[src/rtl/program_loader.sv]
// Program-entry memory: stores one switch-set instruction per debounced button
// press, with a full-memory erase sweep and a registered read port for the CPU.
module program_loader #(
  parameter int DEPTH = 16,
  parameter int AW    = 4
) (
  input  logic          clk,
  input  logic          reset,
  input  logic          load_mode,
  input  logic          load_btn,
  input  logic          clear,
  input  logic [7:0]    instruction,
  input  logic [AW-1:0] rd_addr,
  output logic [7:0]    rd_data,
  output logic [AW-1:0] wr_addr,
  output logic [AW:0]   prog_count,
  output logic          full,
  output logic          busy,
  output logic          write_done,
  output logic          overflow,
  output logic [1:0]    state
);

  localparam logic [1:0] S_IDLE  = 2'd0;
  localparam logic [1:0] S_WRITE = 2'd1;
  localparam logic [1:0] S_HOLD  = 2'd2;
  localparam logic [1:0] S_CLEAR = 2'd3;

  localparam logic [AW:0]   FULL_COUNT = (AW+1)'(DEPTH);
  localparam logic [AW-1:0] LAST_ADDR  = AW'(DEPTH - 1);

  logic [7:0]    mem [DEPTH];
  logic [1:0]    state_q;
  logic          btn_q;
  logic          armed;
  logic [AW-1:0] clr_addr;
  logic          load_req;
  logic          do_write;
  logic          sweeping;
  logic          mem_we;
  logic [AW-1:0] mem_addr;
  logic [7:0]    mem_data;

  // armed stays low until the button is seen released after reset, so a
  // button held through reset cannot produce a phantom edge.
  assign load_req = armed && !btn_q && load_btn;
  assign full     = (prog_count == FULL_COUNT);
  assign busy     = (state_q == S_WRITE) || (state_q == S_CLEAR);
  assign state    = state_q;

  always_comb begin
    do_write = (state_q == S_WRITE) && !clear;
    sweeping = (state_q == S_CLEAR);
    mem_we   = do_write || sweeping;
    mem_addr = sweeping ? clr_addr : wr_addr;
    mem_data = sweeping ? 8'h00 : instruction;
  end

  // Memory has no reset: contents survive reset and an abandoned sweep.
  always_ff @(posedge clk) begin
    if (mem_we) mem[mem_addr] <= mem_data;
  end

  always_ff @(posedge clk or posedge reset) begin
    if (reset) begin
      state_q    <= S_IDLE;
      btn_q      <= 1'b0;
      armed      <= 1'b0;
      wr_addr    <= '0;
      prog_count <= '0;
      overflow   <= 1'b0;
      write_done <= 1'b0;
      clr_addr   <= '0;
      rd_data    <= 8'h00;
    end else begin
      btn_q      <= load_btn;
      if (!load_btn) armed <= 1'b1;
      rd_data    <= mem[rd_addr];
      write_done <= do_write;
      case (state_q)
        S_IDLE: begin
          if (clear) begin
            state_q  <= S_CLEAR;
            clr_addr <= '0;
          end else if (load_req && load_mode) begin
            if (full) overflow <= 1'b1;
            else      state_q  <= S_WRITE;
          end
        end
        S_WRITE: begin
          if (clear) begin
            state_q  <= S_CLEAR;
            clr_addr <= '0;
          end else begin
            wr_addr <= wr_addr + 1'b1;
            if (prog_count != FULL_COUNT) prog_count <= prog_count + 1'b1;
            state_q <= S_HOLD;
          end
        end
        S_HOLD: begin
          if (clear) begin
            state_q  <= S_CLEAR;
            clr_addr <= '0;
          end else if (!load_btn || !load_mode) begin
            state_q <= S_IDLE;
          end
        end
        default: begin
          // Sweep runs to completion; clear is not sampled here.
          clr_addr <= clr_addr + 1'b1;
          if (clr_addr == LAST_ADDR) begin
            state_q    <= S_IDLE;
            wr_addr    <= '0;
            prog_count <= '0;
            overflow   <= 1'b0;
          end
        end
      endcase
    end
  end

endmodule

[config.mk]
export PLATFORM = asap7
export DESIGN_NAME = program_loader
export DESIGN_NICKNAME = d
export VERILOG_FILES = /design/src/rtl/program_loader.sv
export SDC_FILE = /design/constraint.sdc
export NUM_CORES = 1
export LEC_CHECK = 0
export BUFFER_PORTS_ARGS = -buffer_cell BUFx2_ASAP7_75t_R
export CAP_MARGIN = 25
export CORE_ASPECT_RATIO = 1.2
export CORE_MARGIN = 1
export CORE_UTILIZATION = 60
export CORNER = TC
export CTS_BUF_LIST = BUFx8_ASAP7_75t_R
export CTS_CLUSTER_SIZE = 28
export DETAILED_ROUTE_END_ITERATION = 8
export GPL_TIMING_DRIVEN = 0
export PLACE_DENSITY = 0.83
export SLEW_MARGIN = 15
export SYNTH_ARGS = -nofsm -noshare
export SYNTH_HDL_FRONTEND = slang
export SYNTH_SLANG_ARGS = --single-unit
[constraint.sdc]
# times in ps, capacitances in fF
create_clock -name clk -period 350 [get_ports clk]
set_clock_uncertainty 10 [all_clocks]
set_input_delay 17.5 -clock clk [delete_from_list [all_inputs] [get_ports clk]]
set_output_delay 17.5 -clock clk [all_outputs]
set_load 3 [all_outputs]
== Word level (Yosys, flattened, before mapping) ==
Memory sizes are Yosys's and may differ from the RTL's. A register that Yosys moved wholly into a read port is not among the register bits.
Index checks and enable logic that the tools add are counted.
Cells by class
  add/sub/neg operators: 3
  equality and inequality tests: 15
  mux-type cells: 26
  bitwise operators: 2
  reductions and logical operators: 22
Operators by type and width (count)
  $mux W4: 5
  $mux W5: 3
  $mux W2: 6
  $pmux W5 S2: 1
  $ne A3 B3 Y1 const B: 3
  $add A4 B1 Y4 const B: 2
  $mux W8: 1
  $ne A2 B2 Y1 const B: 4
  $pmux W4 S2: 1
  $reduce_and A4 Y1: 2
  $mux W1: 7
  $pmux W2 S3: 1
  $add A5 B1 Y5 const B: 1
  $eq A5 B5 Y1 const B: 1
  $ne A5 B5 Y1 const B: 1
  $reduce_and A5 Y1: 1
  $eq A2 B2 Y1 const B: 2
  $eq A4 B4 Y1 const B: 1
  $logic_and A1 B1 Y1: 4
  $logic_not A1 Y1: 4
  $ne A2 B1 Y1 const B: 2
  $reduce_bool A2 Y1: 2
  $reduce_bool A4 Y1: 1
  $reduce_or A2 Y1: 2
  other kinds (7): 10
Storage, ports and cells
  register bits after elaboration: 19
  RAM bits: 128
  bits of input ports: 17
  output and inout port bits: 23
  word-level logic and storage cells: 77
  memories: 1
Memories
  mem: words 16, width 8, rd ports 1, clocked after memory_dff 1, write ports 1, RTL line 32  | logic [7:0] mem [DEPTH];

== Logic depth before layout (Yosys ltp) ==
Gate-level depths: netlist (run 1).
  word-level depth: 7
  mapped depth: 8
  mapped depth without buffers: 5

== Worst setup path before layout (run 1) ==
No wires, ideal clock.
  kind: flip-flop to flip-flop
  from: reg state_q[1], in the netlist state[1]
  to: mem mem[5][5]
  setup time: 18.0 ps
  data arrival time: 287.4 ps
  required time: 322.0 ps
  setup slack: 34.6 ps
  cell stages (with the launch flop): 9
  buffers on the path: 3
  period minus slack after synthesis: 315.4 ps
  path through: DFFASRHQNx1 BUFx4f OR2x2 OR3x1 AO221x1 BUFx4f BUFx6f NAND2x1 OA21x2
On the way
  cells in the longest elaborated chain, start to end: 5
  elaborated cells on any way between the ends: 8
  classes of those cells: eq/ne (2); mux (4); reduce/logical (2)
Ends and longest elaborated chain
  from (decl): RTL line 33  | logic [1:0] state_q;
  from (signal assigned): RTL line 66  | state_q <= S_IDLE;
  from (signal assigned): RTL line 83  | state_q <= S_CLEAR;
  from (signal assigned): RTL line 87  | else state_q <= S_WRITE;
  $eq A2 B1 Y1: RTL line 52  | do_write = (state_q == S_WRITE) && !clear;
  $logic_and A1 B1 Y1: RTL line 52
  $logic_or A1 B1 Y1: RTL line 54  | mem_we = do_write || sweeping;
  $mux W1: RTL line 61  | if (mem_we) mem[mem_addr] <= mem_data;
  $mux W1 (implied by the code): RTL line 61
  to (decl): RTL line 32
Parallel ways exist; a longest one is shown, timed or not.

== Final worst setup path (run 1) ==
  from: reg state_q[1], in the netlist state[1]
  to: mem mem[4][5]
The elaborated chain is that of the path after synthesis.

==> qor.csv, run 1 <==
metric,value,unit
Critical Path RT,392,ps
total track usage,11.1,%
total power,2.65,mW
H-tree Lvls,4,
Die H,16.8,um
element type at the critical path end,flop,
vias in the first global route,6867,
"delay-heaviest family, CP",buffers and inverters,
"slowest stage delay, CP",76,ps
drt drc,0,
RSZ-0062 raised after global routing,no,
clock power share,15.5,%
Root Driver,BUFx8,
top-count cell post-synth,NAND2x1,
CTS buffer count,17,
cell repeated most along the worst path,BUFx4f,
Syn Std Cell Area,110,sq um
"Seq/Total Area, Yosys",43.3,%
worst-skew pair later-pin latency,64,ps
Detail Placement HPWL,1550,um
Max clock buf depth,2,
CP Cell Sequence,BUFx4f > OR2x2 > OR3x1 > AO221x1 > BUFx4f > BUFx6f > NAND2x1 > OA21x2,
switching share of total power,34.4,%
Switching Power,912,uW
IO Pins,40,
area added between synthesis and finish,12.0,%
Routed wire per std cell,2.04,um
DIE AREA,242,sq um
Max Cap Viol,0,
share of Yosys cell area claimed by the top area cell type,34.0,%
Comb pwr share,41.1,%
Least-Margin Pin Slew,136,ps
Starting Density,61.2,%
Final Critical Period,341,ps
Critical-path top delay cell,DFFASRHQNx1,
First-pass DRT Iterations,4,
Yosys Warn Count,1,
fillcell total,968,
remaining global-route overflow,0,
Worst EP arrival,383,ps
Final Cycle Share,97.3,%
via count,7638,
initial DRC count,155,
# setup viols final,0,
fmax,2.94,GHz
distinct cell type count after synthesis,32,
Max VDD drop,5760,uV
largest net degree at the start of global routing,28,
DR vias/cell,7.16,
r2r worst-path depth,8,
Hold Path Depth,3,
Fin. Hold Viols,0,
number of port buffers,36,
max-slew violation count,0,
CP max FO,10,
Leak Pwr,100,nW
Setup Total Neg Slack,0,ps
synth cell count leaders,"NAND2x1 (180), DFFHQNx1 (128), OA21x2 (120)",
ant diodes,0,
Critical Path Start Type,flop,
fraction of layout cells with a size suffix above 1,39.2,%
register share of total power,43.5,%
Routed Antenna Nets,0,
Crit path depth,8,
first-pass GRT wire length,3400,um
final net count,963,
total clock sinks,155,
Clock transition at path regs,18,ps
cell area power density,21500,mW/mm^2
Cell Int Power,1.74,mW
status,"finished, final reports clean",
final wirelength,2180,um
WS Path Type,flop to flop,
core area,180,sq um
hold crit path type,input pin to flop,
main area contributors after synthesis,"DFFHQNx1 (34%), NAND2x1 (14%), OA21x2 (11%)",
num rows,54,
Chip Width,14.4,um
Async SR Flop Fraction,17.4,%
top_reg_cell synth,DFFHQNx1,
relative slew slack,57.6,%
Final GP Congestion,0.561,
crit path buf inv count,3,
CTS tree,built,
cell accounting for the most synthesized area,DFFHQNx1,
Mapped Avg Cell Area,0.130,sq um
Syn Inst Count,845,
#FFs+latches synth,155,
==> area by class of cell <==
| class | instances | area, sq um | share of cell area (%) |
|---|---|---|---|
| Inverter | 99 | 4.36 | 3.54 |
| Clock inverter | 13 | 1.34 | 1.09 |
| Timing Repair Buffer | 56 | 4.23 | 3.43 |
| Buffer | 67 | 5.80 | 4.71 |
| Sequential cell | 155 | 47.6 | 38.6 |
| Tap cell | 108 | 3.15 | 2.56 |
| Clock buffer | 19 | 3.32 | 2.70 |
| Tie cell | 27 | 1.18 | 0.959 |
| Multi-Input combinational cell | 523 | 52.2 | 42.4 |
==> cells in the final DEF, fill, tap and decap left out, types with 26 or more instances in the layout <==
cell / n
BUFx2: 96
OA211x2: 66
TIEHIx1: 27
AO21x1: 28
NAND2x1: 180
INVx1: 98
OA21x2: 120
DFFHQNx1: 128
OR3x1: 26
DFFASRHQNx1: 27
==> worst reg2reg max path: cells and delay by family, from the launching register on <==
kind,cells,stage delay (ps)
flops,1,76
simple gates,3,88
buf+inv,3,91
compound gates,2,63
==> routing by layer <==
layer	track usage [%]	wire [um]	vias up	part of all wire, %
M1	-	-	2997	-
M2	25.2	818	4189	38
M3	23.4	1120	404	52
M4	2.66	193	48	8.9
M5	2.50	43	0	2.0
M6	0	0	0	0
M7	0	0	-	0
==> power groups by stage <==
stage                     combinational (mW)  clock [mW]  sequential (mW)
after floorplan                        0.944           0             1.15
after global placement                  1.07           0             1.17
after detailed placement                1.08           0             1.17
after CTS                               1.09       0.410             1.15
after global routing                    1.14       0.428             1.17
final                                   1.09       0.410             1.15
==> path summary, 6_finish.rpt <==
| kind | slack, ps | from | to |
|---|---|---|---|
| worst max-delay path | 9 | state[1]$_DFFE_PP0P_ | mem[4][5]$_DFFE_PP_ |
| worst min-delay path | 3 | rd_addr[2] | rd_data[5]$_DFF_PP0_ |
| worst max register to register | 9 | state[1]$_DFFE_PP0P_ | mem[4][5]$_DFFE_PP_ |
| worst min register to register | 43 | armed$_DFFE_PP0N_ | armed$_DFFE_PP0N_ |
| max in group asynchronous | 294 | reset | prog_count[3]$_DFFE_PP0P_ |
| min in group asynchronous | 6 | reset | rd_data[5]$_DFF_PP0_ |
==> stage by stage <==
step                utilization, %  setup slack (ps)  instances  hold slack, ps  area (sq um)
floorplan                        -              34.6        871           -2.88           111
global route                  68.6              3.51       1067            2.03           123
global placement              65.1              10.8       1015            17.2           117
finish                        68.6              9.40       1067            2.99           123
CTS                           68.2              12.1       1059           0.126           122
detailed placement            65.1              10.8       1015            17.6           117
==> repair_timing <==
| item | 4_1_cts | 5_1_grt |
|---|---|---|
| hold buffers | 12 | 6 |
| endpoints found under the hold margin | 14 | 23 |
| resized for setup | 0 | 1 |
| setup buffers | 0 | 0 |
| setup endpoints to repair | 0 | 1 |
==> cells by family after synthesis <==
family / synth area share (%)
AO/OA/AOI/OAI: 25.2
buffers and inverters: 9.23
flip-flops: 43.3
other: 0.0398
AND/OR/NAND/NOR: 22.3
==> registers in the layout, summed over array words and instances, names as in the netlist <==
register	count
rd_data	8
btn_q	1
prog_count	5
wr_addr	4
overflow	1
write_done	1
armed	1
state	2
mem	128
clr_addr	4
Power figures use the tool's default switching activity.
==> inputs of run 2 (changes only) <==
--- a/config.mk
+++ b/config.mk
@@ -16,6 +16,7 @@
 export DETAILED_ROUTE_END_ITERATION = 8
 export GPL_TIMING_DRIVEN = 0
 export PLACE_DENSITY = 0.83
+export SETUP_SLACK_MARGIN = 15.0
 export SLEW_MARGIN = 15
 export SYNTH_ARGS = -nofsm -noshare
 export SYNTH_HDL_FRONTEND = slang
==> qor.csv, run 2 (synthesized netlist as in run 1, its figures left out) <==
metric,value,unit,change
number of port buffers,36,,unchanged
Routed Antenna Nets,0,,unchanged
Final Critical Period,329,ps,-11.3 ps
M3 WL,1140,um,+0.98%
WS Path Type,flop to flop,,
total clock sinks,155,,unchanged
Largest register FFs,128,,unchanged
Worst EP arrival,372,ps,-11 ps
status,"finished, final reports clean",,
"most common cell after layout, fill and taps aside",NAND2x1,,
IO Pins,40,,unchanged
area added between synthesis and finish,13.0,%,
CP Cell Sequence,BUFx6f > OR2x2 > OR3x1 > AO221x1 > BUFx4f > BUFx6f > NAND2x1 > OA21x2,,
via count,7747,,+1.4%
cell area power density,21600,mW/mm^2,+0.32%
Top reg by flops,mem,,
DIE AREA,242,sq um,unchanged
CTS buffer count,17,,unchanged
Least-Margin Pin Slew,67.2,ps,-68.3 ps
Max Cap Viol,0,,unchanged
relative slew slack,79.0,%,+21 points
# setup viols final,0,,unchanged
total power,2.69,mW,+1.2%
Detail Placement HPWL,1550,um,unchanged
Max clock buf depth,2,,unchanged
hold crit path type,input pin to flop,,
ant diodes,0,,unchanged
worst-skew pair later-pin latency,64,ps,about the same
crit path buf inv count,3,,unchanged
"delay-heaviest family, CP",simple AND/OR/NAND/NOR gates,,
Fin. Hold Viols,0,,unchanged
Setup WS post-layout,20.7,ps,+11.3 ps
CP max FO,10,,unchanged
Leak Pwr,102,nW,+2.2%
largest net degree at the start of global routing,28,,unchanged
H-tree Lvls,4,,unchanged
Final GP Congestion,0.561,,unchanged
most frequent cells in the layout,"NAND2x1 (180), DFFHQNx1 (128), OA21x2 (120)",,
Chip Width,14.4,um,unchanged
final net count,973,,+1.0%
vias in the first global route,6880,,+0.19%
routed length on M2,815,um,-0.37%
DR vias/cell,7.19,,+0.49%
fillcell total,961,,-0.72%
Max VDD drop,5810,uV,+0.87%
Critical-path top delay cell,DFFASRHQNx1,,
Die H,16.8,um,unchanged
RSZ-0062 raised after global routing,yes,,
fmax,3.04,GHz,+3.4%
"slowest stage delay, CP",75,ps,-2 ps
Final Cycle Share,94.1,%,-3.2 points
fraction of layout cells with a size suffix above 1,39.8,%,+0.63 points
Critical Path Start Type,flop,,
remaining global-route overflow,0,,unchanged
core area,180,sq um,unchanged
cell repeated most along the worst path,BUFx6f,,
Clock transition at path regs,18,ps,about the same
first-pass GRT wire length,3410,um,+0.15%
Setup Total Neg Slack,0,ps,unchanged
final wirelength,2190,um,+0.32%
CTS tree,built,,
element type at the critical path end,flop,,
initial DRC count,208,,+34%
First-pass DRT Iterations,4,,unchanged
M4 WL post-DR,191,um,-1.0%
max-slew violation count,0,,unchanged
Setup WS pre-CTS,10.8,ps,unchanged
Root Driver,BUFx8,,
drt drc,0,,unchanged
Hold Slack,3.72,ps,+0.727 ps
Starting Density,61.2,%,unchanged
total track usage,11.1,%,+0.014 points
num rows,54,,unchanged
Largest regs,"mem (128), rd_data (8), prog_count (5)",,
Critical Path RT,392,ps,about the same
Routed wire per std cell,2.03,um,-0.61%
==> run 2: changes by cell type in the layout (fill, tap and decap cells not counted), sizes merged <==
cell / previous run / this run
BUF: 142 / 152
==> run 2: power by group <==
group	leakage [nW]	switching, mW	total (mW)	internal, mW
sequential	33.8	0.196	1.15	0.957
clock	5.85	0.209	0.410	0.201
combinational	62.7	0.513	1.12	0.610
==> run 2: area by class of cell <==
type,count,area [sq um],area share [%]
flip-flops and latches,155,47.6,38.3
multi-input cells,523,52.2,42.0
repair buffers,68,5.34,4.29
tie cells,27,1.18,0.950
well taps,108,3.15,2.53
inverters,99,4.36,3.51
clock buffers,19,3.32,2.68
plain buffers,65,5.83,4.69
clock inverters,13,1.34,1.08
==> run 2: what timing repair did <==
action | CTS | global route
hold buffers | 12 | 6
endpoints found under the hold margin | 14 | 23
setup endpoints to repair | 6 | 26
resized for setup | 1 | 5
setup buffers | 2 | 10
pin swaps | 0 | 5
==> run 2: final timing paths <==
path,start,to,slack (ps),cells after the start
worst min-delay path,rd_addr[2],rd_data[3]$_DFF_PP0_,4,3
min in group asynchronous,reset,rd_data[5]$_DFF_PP0_,6,5
worst max register to register,state[1]$_DFFE_PP0P_,mem[4][5]$_DFFE_PP_,21,8
max in group asynchronous,reset,wr_addr[3]$_DFFE_PP0P_,294,5
worst min register to register,armed$_DFFE_PP0N_,armed$_DFFE_PP0N_,43,1
worst max-delay path,state[1]$_DFFE_PP0P_,mem[4][5]$_DFFE_PP_,21,8
==> run 2: worst reg2reg max path: stages, from the launching register on <==
cell	delay (ps)
DFFASRHQNx1	75
BUFx6f	29
OR2x2	31
OR3x1	42
AO221x1	40
BUFx4f	29
BUFx6f	27
NAND2x1	12
OA21x2	23
==> run 2: stage by stage <==
step	std cells	utilization, %	cell area [sq um]
3_5_place_dp	1015	65.1	117
3_3_place_gp	1015	65.1	117
4_1_cts	1061	68.3	123
6_report	1077	69.2	124
2_1_floorplan	871	-	111
5_1_grt	1077	69.2	124
==> run 2: metal layers <==
layer  track usage (%)  part of all wire [%]  vias up
M7                   0                     0        -
M6                   0                     0        0
M5                2.50                   1.9        0
M4                2.66                   8.7       44
M3                23.5                    52      419
M2                25.2                    37     4267
M1                   -                     -     3017
